<file path="src/rtl/fft32_pkg.sv">
// Shared FFT-32 definitions: sizes, number formats, FSM encoding and the
// twiddle-exponent / rounding helpers used by the twiddle scheduler.
package fft32_pkg;

    localparam int FFT_N   = 32;
    localparam int LOG2N   = 5;
    localparam int IN_W    = 18;
    localparam int TW_W    = 20;
    localparam int TW_FRAC = 18;
    localparam int OUT_W   = IN_W + 1;
    localparam int PROD_W  = IN_W + TW_W + 1;

    typedef enum logic [1:0] {
        ST_IDLE  = 2'd0,
        ST_RUN   = 2'd1,
        ST_DRAIN = 2'd2
    } state_t;

    // Stage numbers beyond the last DIF stage behave like the last one.
    function automatic logic [2:0] stage_clamp(input logic [2:0] s);
        return (s > 3'd4) ? 3'd4 : s;
    endfunction

    function automatic logic [3:0] twiddle_exp(input logic [2:0] s, input logic [LOG2N-1:0] n);
        logic [5:0] span;
        logic [5:0] half;
        logic [5:0] p;
        logic [5:0] k;
        span = 6'(FFT_N) >> s;
        half = span >> 1;
        p    = {1'b0, n} & (span - 6'd1);
        if (p >= half) k = (p - half) << s;
        else           k = 6'd0;
        return k[3:0];
    endfunction

    // Half-up rounding of a Q2.18-scaled product back to sample scale.
    function automatic logic signed [OUT_W-1:0] round_q(input logic signed [PROD_W-1:0] x);
        logic signed [PROD_W-1:0] t;
        t = x + $signed({{(PROD_W-TW_FRAC){1'b0}}, 1'b1, {(TW_FRAC-1){1'b0}}});
        t = t >>> TW_FRAC;
        return t[OUT_W-1:0];
    endfunction

endpackage

</file>
<file path="src/rtl/fft32_twiddle_scheduler_if.sv">
// Frame-control, input-stream and output-stream signals of the twiddle scheduler.
interface fft32_twiddle_scheduler_if;
    import fft32_pkg::*;

    logic                    start;
    logic [2:0]              stage;
    logic                    busy;
    logic                    in_valid;
    logic                    in_ready;
    logic signed [IN_W-1:0]  in_real;
    logic signed [IN_W-1:0]  in_imag;
    logic                    out_valid;
    logic                    out_ready;
    logic signed [OUT_W-1:0] out_real;
    logic signed [OUT_W-1:0] out_imag;
    logic [LOG2N-1:0]        out_index;
    logic                    frame_done;

    modport master (
        output start, stage, in_valid, in_real, in_imag, out_ready,
        input  busy, in_ready, out_valid, out_real, out_imag, out_index, frame_done
    );

    modport slave (
        input  start, stage, in_valid, in_real, in_imag, out_ready,
        output busy, in_ready, out_valid, out_real, out_imag, out_index, frame_done
    );

endinterface

</file>
<file path="src/rtl/complex_mult.sv">
// Full-precision combinational complex multiplier (a * b), result one bit wider than the raw products.
module complex_mult #(
    parameter int inWordWidth_1 = 18,
    parameter int inWordWidth_2 = 20
) (
    input  logic signed [inWordWidth_1-1:0]               a_real,
    input  logic signed [inWordWidth_1-1:0]               a_imag,
    input  logic signed [inWordWidth_2-1:0]               b_real,
    input  logic signed [inWordWidth_2-1:0]               b_imag,
    output logic signed [inWordWidth_1+inWordWidth_2:0]   p_real,
    output logic signed [inWordWidth_1+inWordWidth_2:0]   p_imag
);

    localparam int PW = inWordWidth_1 + inWordWidth_2 + 1;

    logic signed [PW-1:0] ar_s, ai_s, br_s, bi_s;

    assign ar_s   = PW'(a_real);
    assign ai_s   = PW'(a_imag);
    assign br_s   = PW'(b_real);
    assign bi_s   = PW'(b_imag);
    assign p_real = ar_s * br_s - ai_s * bi_s;
    assign p_imag = ar_s * bi_s + ai_s * br_s;

endmodule

</file>
<file path="src/rtl/fft32_twiddle_rom.sv">
// W32^k for k=0..15 in Q2.18 (cos - j*sin), synchronous read with hold enable.
module fft32_twiddle_rom
    import fft32_pkg::*;
(
    input  logic                   clk,
    input  logic                   rst,
    input  logic                   en,
    input  logic [3:0]             addr,
    output logic signed [TW_W-1:0] tw_real,
    output logic signed [TW_W-1:0] tw_imag
);

    logic signed [TW_W-1:0] re_s;
    logic signed [TW_W-1:0] im_s;

    // Table lookup, round-to-nearest of 2^18*cos and -2^18*sin of 2*pi*k/32.
    always_comb begin
        re_s = 20'sd0;
        im_s = 20'sd0;
        case (addr)
            4'd0:    begin re_s =  20'sd262144; im_s =  20'sd0;      end
            4'd1:    begin re_s =  20'sd257107; im_s = -20'sd51142;  end
            4'd2:    begin re_s =  20'sd242189; im_s = -20'sd100318; end
            4'd3:    begin re_s =  20'sd217965; im_s = -20'sd145639; end
            4'd4:    begin re_s =  20'sd185364; im_s = -20'sd185364; end
            4'd5:    begin re_s =  20'sd145639; im_s = -20'sd217965; end
            4'd6:    begin re_s =  20'sd100318; im_s = -20'sd242189; end
            4'd7:    begin re_s =  20'sd51142;  im_s = -20'sd257107; end
            4'd8:    begin re_s =  20'sd0;      im_s = -20'sd262144; end
            4'd9:    begin re_s = -20'sd51142;  im_s = -20'sd257107; end
            4'd10:   begin re_s = -20'sd100318; im_s = -20'sd242189; end
            4'd11:   begin re_s = -20'sd145639; im_s = -20'sd217965; end
            4'd12:   begin re_s = -20'sd185364; im_s = -20'sd185364; end
            4'd13:   begin re_s = -20'sd217965; im_s = -20'sd145639; end
            4'd14:   begin re_s = -20'sd242189; im_s = -20'sd100318; end
            4'd15:   begin re_s = -20'sd257107; im_s = -20'sd51142;  end
            default: begin re_s =  20'sd0;      im_s =  20'sd0;      end
        endcase
    end

    // Read register; held while the pipeline is stalled.
    always_ff @(posedge clk or posedge rst) begin
        if (rst) begin
            tw_real <= 20'sd0;
            tw_imag <= 20'sd0;
        end else if (en) begin
            tw_real <= re_s;
            tw_imag <= im_s;
        end
    end

endmodule

</file>
<file path="src/rtl/fft32_twiddle_scheduler.sv">
// One DIF stage pass: stamps each of 32 samples with its twiddle exponent and streams
// x[n] * W32^k out through a 3-deep stallable pipeline (index, ROM fetch, round).
module fft32_twiddle_scheduler
    import fft32_pkg::*;
(
    input  logic                      clk,
    input  logic                      rst,
    fft32_twiddle_scheduler_if.slave  bus
);

    state_t                  state_r, state_s;
    logic [2:0]              stage_r;
    logic [LOG2N-1:0]        n_r;
    logic                    busy_r;
    logic                    stall_s, in_ready_s, in_hs_s, out_hs_s, frame_done_s;

    logic                    p1_valid_r;
    logic signed [IN_W-1:0]  p1_real_r, p1_imag_r;
    logic [LOG2N-1:0]        p1_index_r;
    logic [3:0]              p1_k_r;

    logic                    p2_valid_r;
    logic signed [IN_W-1:0]  p2_real_r, p2_imag_r;
    logic [LOG2N-1:0]        p2_index_r;
    logic signed [TW_W-1:0]  tw_real_s, tw_imag_s;
    logic signed [PROD_W-1:0] prod_real_s, prod_imag_s;

    logic                    out_valid_r;
    logic signed [OUT_W-1:0] out_real_r, out_imag_r;
    logic [LOG2N-1:0]        out_index_r;

    assign stall_s    = out_valid_r && !bus.out_ready;
    assign in_ready_s = (state_r == ST_RUN) && !stall_s;
    assign in_hs_s    = bus.in_valid && in_ready_s;
    assign out_hs_s   = out_valid_r && bus.out_ready;

    // Frame sequencing: accept 32 inputs, then wait for sample 31 to leave.
    always_comb begin
        state_s      = state_r;
        frame_done_s = 1'b0;
        case (state_r)
            ST_IDLE: begin
                if (bus.start) state_s = ST_RUN;
                else           state_s = ST_IDLE;
            end
            ST_RUN: begin
                if (in_hs_s && (n_r == 5'd31)) state_s = ST_DRAIN;
                else                           state_s = ST_RUN;
            end
            ST_DRAIN: begin
                if (out_hs_s && (out_index_r == 5'd31)) begin
                    state_s      = ST_IDLE;
                    frame_done_s = 1'b1;
                end else begin
                    state_s      = ST_DRAIN;
                end
            end
            default: state_s = ST_IDLE;
        endcase
    end

    // State, latched stage and input sample counter.
    always_ff @(posedge clk or posedge rst) begin
        if (rst) begin
            state_r <= ST_IDLE;
            stage_r <= 3'd0;
            n_r     <= 5'd0;
            busy_r  <= 1'b0;
        end else begin
            state_r <= state_s;
            busy_r  <= (state_s != ST_IDLE);
            if ((state_r == ST_IDLE) && bus.start) begin
                stage_r <= stage_clamp(bus.stage);
                n_r     <= 5'd0;
            end else if (in_hs_s) begin
                n_r     <= n_r + 5'd1;
            end
        end
    end

    fft32_twiddle_rom u_rom (
        .clk     (clk),
        .rst     (rst),
        .en      (!stall_s),
        .addr    (p1_k_r),
        .tw_real (tw_real_s),
        .tw_imag (tw_imag_s)
    );

    complex_mult #(
        .inWordWidth_1 (IN_W),
        .inWordWidth_2 (TW_W)
    ) u_cmul (
        .a_real (p2_real_r),
        .a_imag (p2_imag_r),
        .b_real (tw_real_s),
        .b_imag (tw_imag_s),
        .p_real (prod_real_s),
        .p_imag (prod_imag_s)
    );

    // Pipeline stages P1..P3; a stall freezes every stage together.
    always_ff @(posedge clk or posedge rst) begin
        if (rst) begin
            p1_valid_r  <= 1'b0;
            p1_real_r   <= 18'sd0;
            p1_imag_r   <= 18'sd0;
            p1_index_r  <= 5'd0;
            p1_k_r      <= 4'd0;
            p2_valid_r  <= 1'b0;
            p2_real_r   <= 18'sd0;
            p2_imag_r   <= 18'sd0;
            p2_index_r  <= 5'd0;
            out_valid_r <= 1'b0;
            out_real_r  <= 19'sd0;
            out_imag_r  <= 19'sd0;
            out_index_r <= 5'd0;
        end else if (!stall_s) begin
            p1_valid_r <= in_hs_s;
            if (in_hs_s) begin
                p1_real_r  <= bus.in_real;
                p1_imag_r  <= bus.in_imag;
                p1_index_r <= n_r;
                p1_k_r     <= twiddle_exp(stage_r, n_r);
            end
            p2_valid_r  <= p1_valid_r;
            p2_real_r   <= p1_real_r;
            p2_imag_r   <= p1_imag_r;
            p2_index_r  <= p1_index_r;
            out_valid_r <= p2_valid_r;
            if (p2_valid_r) begin
                out_real_r  <= round_q(prod_real_s);
                out_imag_r  <= round_q(prod_imag_s);
                out_index_r <= p2_index_r;
            end
        end
    end

    assign bus.busy       = busy_r;
    assign bus.in_ready   = in_ready_s;
    assign bus.out_valid  = out_valid_r;
    assign bus.out_real   = out_real_r;
    assign bus.out_imag   = out_imag_r;
    assign bus.out_index  = out_index_r;
    assign bus.frame_done = frame_done_s;

endmodule

</file>
<file path="src/flat_wrapper.sv">
// flat-port wrapper written by rule: the top's interface ports become plain ports
module fft32_twiddle_scheduler_flat import fft32_pkg::*;
  (clk, rst, bus_start, bus_stage, bus_in_valid, bus_in_real, bus_in_imag, bus_out_ready, bus_busy, bus_in_ready, bus_out_valid, bus_out_real, bus_out_imag, bus_out_index, bus_frame_done);
  fft32_twiddle_scheduler_if bus_i ();
  input  logic clk;
  input  logic rst;
  input wire logic [$bits(bus_i.start)-1:0] bus_start;
  input wire logic [$bits(bus_i.stage)-1:0] bus_stage;
  input wire logic [$bits(bus_i.in_valid)-1:0] bus_in_valid;
  input wire logic [$bits(bus_i.in_real)-1:0] bus_in_real;
  input wire logic [$bits(bus_i.in_imag)-1:0] bus_in_imag;
  input wire logic [$bits(bus_i.out_ready)-1:0] bus_out_ready;
  output wire logic [$bits(bus_i.busy)-1:0] bus_busy;
  output wire logic [$bits(bus_i.in_ready)-1:0] bus_in_ready;
  output wire logic [$bits(bus_i.out_valid)-1:0] bus_out_valid;
  output wire logic [$bits(bus_i.out_real)-1:0] bus_out_real;
  output wire logic [$bits(bus_i.out_imag)-1:0] bus_out_imag;
  output wire logic [$bits(bus_i.out_index)-1:0] bus_out_index;
  output wire logic [$bits(bus_i.frame_done)-1:0] bus_frame_done;
  assign bus_i.start = bus_start;
  assign bus_i.stage = bus_stage;
  assign bus_i.in_valid = bus_in_valid;
  assign bus_i.in_real = bus_in_real;
  assign bus_i.in_imag = bus_in_imag;
  assign bus_i.out_ready = bus_out_ready;
  assign bus_busy = bus_i.busy;
  assign bus_in_ready = bus_i.in_ready;
  assign bus_out_valid = bus_i.out_valid;
  assign bus_out_real = bus_i.out_real;
  assign bus_out_imag = bus_i.out_imag;
  assign bus_out_index = bus_i.out_index;
  assign bus_frame_done = bus_i.frame_done;
  fft32_twiddle_scheduler u_core (.clk(clk), .rst(rst), .bus(bus_i));
endmodule
</file>
<file path="config.mk">
export PLATFORM = asap7
export DESIGN_NAME = fft32_twiddle_scheduler_flat
export DESIGN_NICKNAME = d
export VERILOG_FILES = /design/src/rtl/fft32_pkg.sv /design/src/rtl/fft32_twiddle_scheduler_if.sv /design/src/rtl/complex_mult.sv /design/src/rtl/fft32_twiddle_rom.sv /design/src/rtl/fft32_twiddle_scheduler.sv /design/src/flat_wrapper.sv
export SDC_FILE = /design/constraint.sdc
export NUM_CORES = 2
export LEC_CHECK = 0
export BUFFER_PORTS_ARGS = -buffer_cell BUFx2_ASAP7_75t_R
export CAP_MARGIN = 30
export CORE_MARGIN = 1.5
export CORE_UTILIZATION = 48
export CORNER = TC
export CTS_BUF_LIST = BUFx4_ASAP7_75t_R BUFx8_ASAP7_75t_R
export DETAILED_ROUTE_END_ITERATION = 7
export PLACE_DENSITY_LB_ADDON = 0.15
export SLEW_MARGIN = 20
export SYNTH_ARGS = -nofsm -noshare
export SYNTH_HDL_FRONTEND = slang
export SYNTH_SLANG_ARGS = --single-unit
</file>
<file path="constraint.sdc">
# times in ps, capacitances in fF
create_clock -name clk -period 3030 [get_ports clk]
set_clock_uncertainty 5 [all_clocks]
set_input_delay 606 -clock clk [delete_from_list [all_inputs] [get_ports clk]]
set_output_delay 606 -clock clk [all_outputs]
set_load 2 [all_outputs]
</file>
[After elaboration in Yosys (flattened, before gate mapping)]
Memory sizes are Yosys's and may differ from the RTL's. A register that Yosys moved wholly into a read port is not among the register bits.
Cells that the tools add are included.
Cells by class
  add/sub/neg operators: 7
  shifts and indexed selects: 2
  magnitude comparators: 2
  muxes and demuxes: 10
  bitwise logic cells: 2
  eq/ne operators: 4
  multiply operators: 4
  reductions and logical operators: 15
Operators by type and width (count)
  $mul 18x20->37: 4
  $add 37x19->37 const B: 2
  $add 37x37->37: 1
  $sub 37x37->37: 1
  $eq 5x5->1 const B: 2
  $mux 5: 2
  $logic_and 1x1->1: 7
  $and 5x6->6: 1
  $ge 6x5->1: 1
  $pmux 2 s3: 1
  $shl 6x3->4: 1
  $shr 6x3->6 const A: 1
  $sub 6x1->6 const B: 1
  $sub 6x5->6: 1
  $add 5x1->5 const B: 1
  $mux 2: 2
  $mux 4: 1
  $reduce_and 2->1: 2
  $reduce_bool 2->1: 2
  $gt 3x3->1 const B: 1
  $logic_not 1->1: 3
  $mux 1: 3
  $mux 3: 1
  $eq 2x1->1 const B: 1
  3 further kinds: 3
Storage, ports and cells
  memories: 1
  ROM bits: 640
  bits in registers: 143
  output and inout port bits: 47
  word-level logic and storage cells: 64
  input bits: 44
Memory list
  (name not given): words 16, width 40, rd ports 1, clocked after Yosys merged registers in 1, wr ports 0, line fft32_twiddle_rom.sv:20  | case (addr)

[Longest topological paths before layout]
  word-level depth: 9
  depth in mapped cells: 35
  mapped depth without buffers: 30

[Cells and area by module]
A second synthesis with hierarchy kept.
Second synthesis, totals
  cells, all modules: 8272
  area, all modules: 887.820 um^2
Modules (own cells, without submodules)
  complex_mult: instances 1, seq. area each 0.000 um^2, area each 749.893 um^2, cells an instance 7332
  fft32_twiddle_scheduler: instances 1, seq. area each 54.208 um^2, area each 102.468 um^2, cells an instance 670
  fft32_twiddle_rom: instances 1, seq. area each 14.784 um^2, area each 35.459 um^2, cells an instance 270

[Worst setup path before layout]
No wires, ideal clock.
  path type: input-to-output
  from: in bus_out_ready
  to: out bus_frame_done
  arrival: 730.5 ps
  path buffers: 0
  data required time: 2419.0 ps
  path slack: 1688.5 ps
  cell stages on the path: 5
  path through: INVx1 > OR4x1 > OR4x1 > INVx1 > AND3x1
Between the ends
  word-level cells in the longest chain between the ends: 4
RTL lines
  start, declared: line flat_wrapper.sv:12  | input wire logic [$bits(bus_i.out_ready)-1:0] bus_out_ready;
  $logic_and 1x1->1: line fft32_twiddle_scheduler.sv:35  | assign out_hs_s = out_valid_r && bus.out_ready;
  $logic_and 1x1->1: line fft32_twiddle_scheduler.sv:51  | if (out_hs_s && (out_index_r == 5'd31)) begin
  $mux 1: line fft32_twiddle_scheduler.sv:51
  $mux 1: line fft32_twiddle_scheduler.sv:41  | case (state_r)
  end, declared: line flat_wrapper.sv:19  | output wire logic [$bits(bus_i.frame_done)-1:0] bus_frame_done;
Every way passes these cells.

[Worst setup path in the final report]
Same ends and word-level chain as after synthesis.

==> out/metrics.yaml <==
route:
  drt_iter0_markers: 947
  via_per_inst: 7.07
  dr.pass1.iters: 4
  totalWireLength_um: 20600
  vias: 57961
  drc: 0
  routedWlPerCell_um: 2.51
  ant_nets: 0
cells_and_area:
  layout_commonest_cell: "INVx1"
  num-fill-cells: 9836
  area_delta_synth_final_pct: 1.60
  multi_input_area_um2: 636
  diodes: 0
  drive_above_1_share_pct: 23.6
  finalNetCount: 9200
  layout_common_cells: "2,471 x INVx1, 1,361 x FAx1, 1,089 x NOR2x1"
  seq_area_um2: 69.0
clocking:
  cts_num_sinks: 182
  cts_setup_buffers: 0
  clkSlewWorstSetupHoldPaths_ps: 27
  clock_latency_ps: 90
  cts_htree_levels: 4
  cts.repair.resized: 0
  cts_tree: "built"
  cts_buffers: 17
  cts_root_buf: "BUFx8"
  hold_buffers: 0
  cts_max_path_buffers: 2
run_status:
  status: "finished, final reports clean"
logic_synthesis:
  avgSynthCellArea_um2: 0.108
  yosysSeqAreaShare_pct: 8.17
  synth-seq-cells: 182
  ys_types: 43
  synth_top_area_share_pct: 32.9
  yosys.area.top_type: "FAx1"
  netlist_instances: 7825
  yosys_warnings: 1
  synth_flop_cell: "DFFASRHQNx1"
  synth.area.top_cells: "FAx1 33%, INVx1 13%, NOR2x1 11%"
  synthArstFlopShare_pct: 100
  syn_area_um2: 845
flow_run:
  drv_cap: 0
worst_setup_path:
  required_ps: 2419
  end_kind: "output pin"
  cp_max_fo: 3
  start_kind: "input port"
  crit_type: "input port to output pin"
  cp.arrival_ps: 784
placed_design:
  post-dp-hpwl_um: 16000
  io_buffers: 90
  gp_congestion: 0.605
timing:
  slew_viol_final: 0
  rsz0062_at_grt: "false"
  period_share_pct: 46.0
  fmax_mhz: 717
  final-hold-violation-count: 0
  slew_headroom_pct: 17.9
  worstMarginPinSlew_ps: 263
  fin_tns_setup_ps: 0
  min_period_ps: 1395
  setup_viol: 0
die:
  start_util_pct: 48.5
  die_area_mm2: 0.00202
  die_w_um: 44.9
  core_area_mm2: 0.00174
  io_pins: 91
  rows: 154
  die_y_um: 44.9
grt:
  track_usage_pct: 12.7
  grt_max_degree: 103
  gr-total-overflow: 0
  grt_pass1_wl_um: 32100
  grt_pass1_vias: 55995
min_path:
  hold_path.class: "flip-flop to flip-flop"
cells in the mapped netlist (all sizes together) (58+ instances only):
cell and count:
AND2 155, AND3 64, AO21 106, AOI21 58, BUF 427, DFFASRHQN 182, FA 1361, INV 2473
MAJ 188, NAND2 196, NOR2 1089, OA21 186, OA211 65, OR2 419, OR3 126, XNOR2 414
XOR2 169
registers in the layout, indices dropped and copies added, names as in the netlist, 18 cells and up:
signal / cells
u_core.u_rom.tw_real: 20
u_core.bus.out_imag: 19
u_core.bus.out_real: 19
u_core.u_rom.tw_imag: 19
u_core.p1_imag_r: 18
u_core.p1_real_r: 18
u_core.p2_imag_r: 18
u_core.p2_real_r: 18
area by class of cell:
type / count / area share, %
multi-input cells: 4742 / 74.1
repair buffers: 197 / 2.11
clock buffers: 17 / 0.347
tie cells: 182 / 0.928
inverters: 2473 / 12.6
clock inverters: 15 / 0.528
flip-flops and latches: 182 / 8.04
well taps: 386 / 1.31
metal layers:
layer | routed length [um] | share of wire (%) | up-vias | track usage [%]
M1 | - | - | 18757 | -
M2 | 7030 | 34 | 35180 | 29.8
M3 | 10900 | 53 | 3809 | 27.5
M4 | 2290 | 11 | 209 | 2.80
M5 | 375 | 1.8 | 4 | 1.57
M6 | 2 | 0.0097 | 2 | 0
M7 | 0 | 0 | - | 0.0164
critical path: stages:
cell	delay (ps)
BUFx2	18
INVx1	15
OR4x1	41
OR4x1	44
INVx1	12
AND3x1	25
BUFx2	22
per-stage QoR:
stage / hold WS, ps / instance area, um^2 / util, % / std cells / setup slack, ps
2_1_floorplan: 52.8 / 853 / - / 8006 / 1689
3_3_place_gp: 51.8 / 850 / 48.8 / 8157 / 1638
3_5_place_dp: 53.0 / 850 / 48.8 / 8157 / 1637
4_1_cts: 47.0 / 857 / 49.2 / 8189 / 1636
5_1_grt: 47.1 / 858 / 49.3 / 8194 / 1632
6_report: 46.7 / 858 / 49.3 / 8194 / 1635
final timing paths:
kind                                             startpoint                                   to  slack (ps)  depth (start not counted)
max in group asynchronous                               rst  u_core.bus.out_real[12]$_DFFE_PP0P_        2203                          4
min in group asynchronous                               rst      u_core.p1_real_r[8]$_DFFE_PP0P_         552                          2
setup / recovery                              bus_out_ready                       bus_frame_done        1635                          7
setup reg to reg            u_core.p2_imag_r[6]$_DFFE_PP0N_  u_core.bus.out_real[18]$_DFFE_PP0P_        1737                         24
hold / removal             u_core.p1_imag_r[12]$_DFFE_PP0P_     u_core.p2_imag_r[12]$_DFFE_PP0N_          47                          1
hold reg to reg            u_core.p1_imag_r[12]$_DFFE_PP0P_     u_core.p2_imag_r[12]$_DFFE_PP0N_          47                          1
kinds of logic (layout without fill, tap and decap cells):
logic type               after synthesis  count (layout)  synth area share, %
XOR/XNOR                             583             583                 11.1
other                                  1             182              0.00518
AND/OR/NAND/NOR                     2091            2091                 21.8
buffers and inverters               2900            2702                 16.5
adder cells (fa/ha/maj)             1549            1549                 35.8
flip-flops                           182             182                 8.17
AO/OA/AOI/OAI                        519             519                 6.66
Power is left out: the tool's default activity adds up to more than one toggle a clock period on the data nets, which glitch-free logic cannot reach.
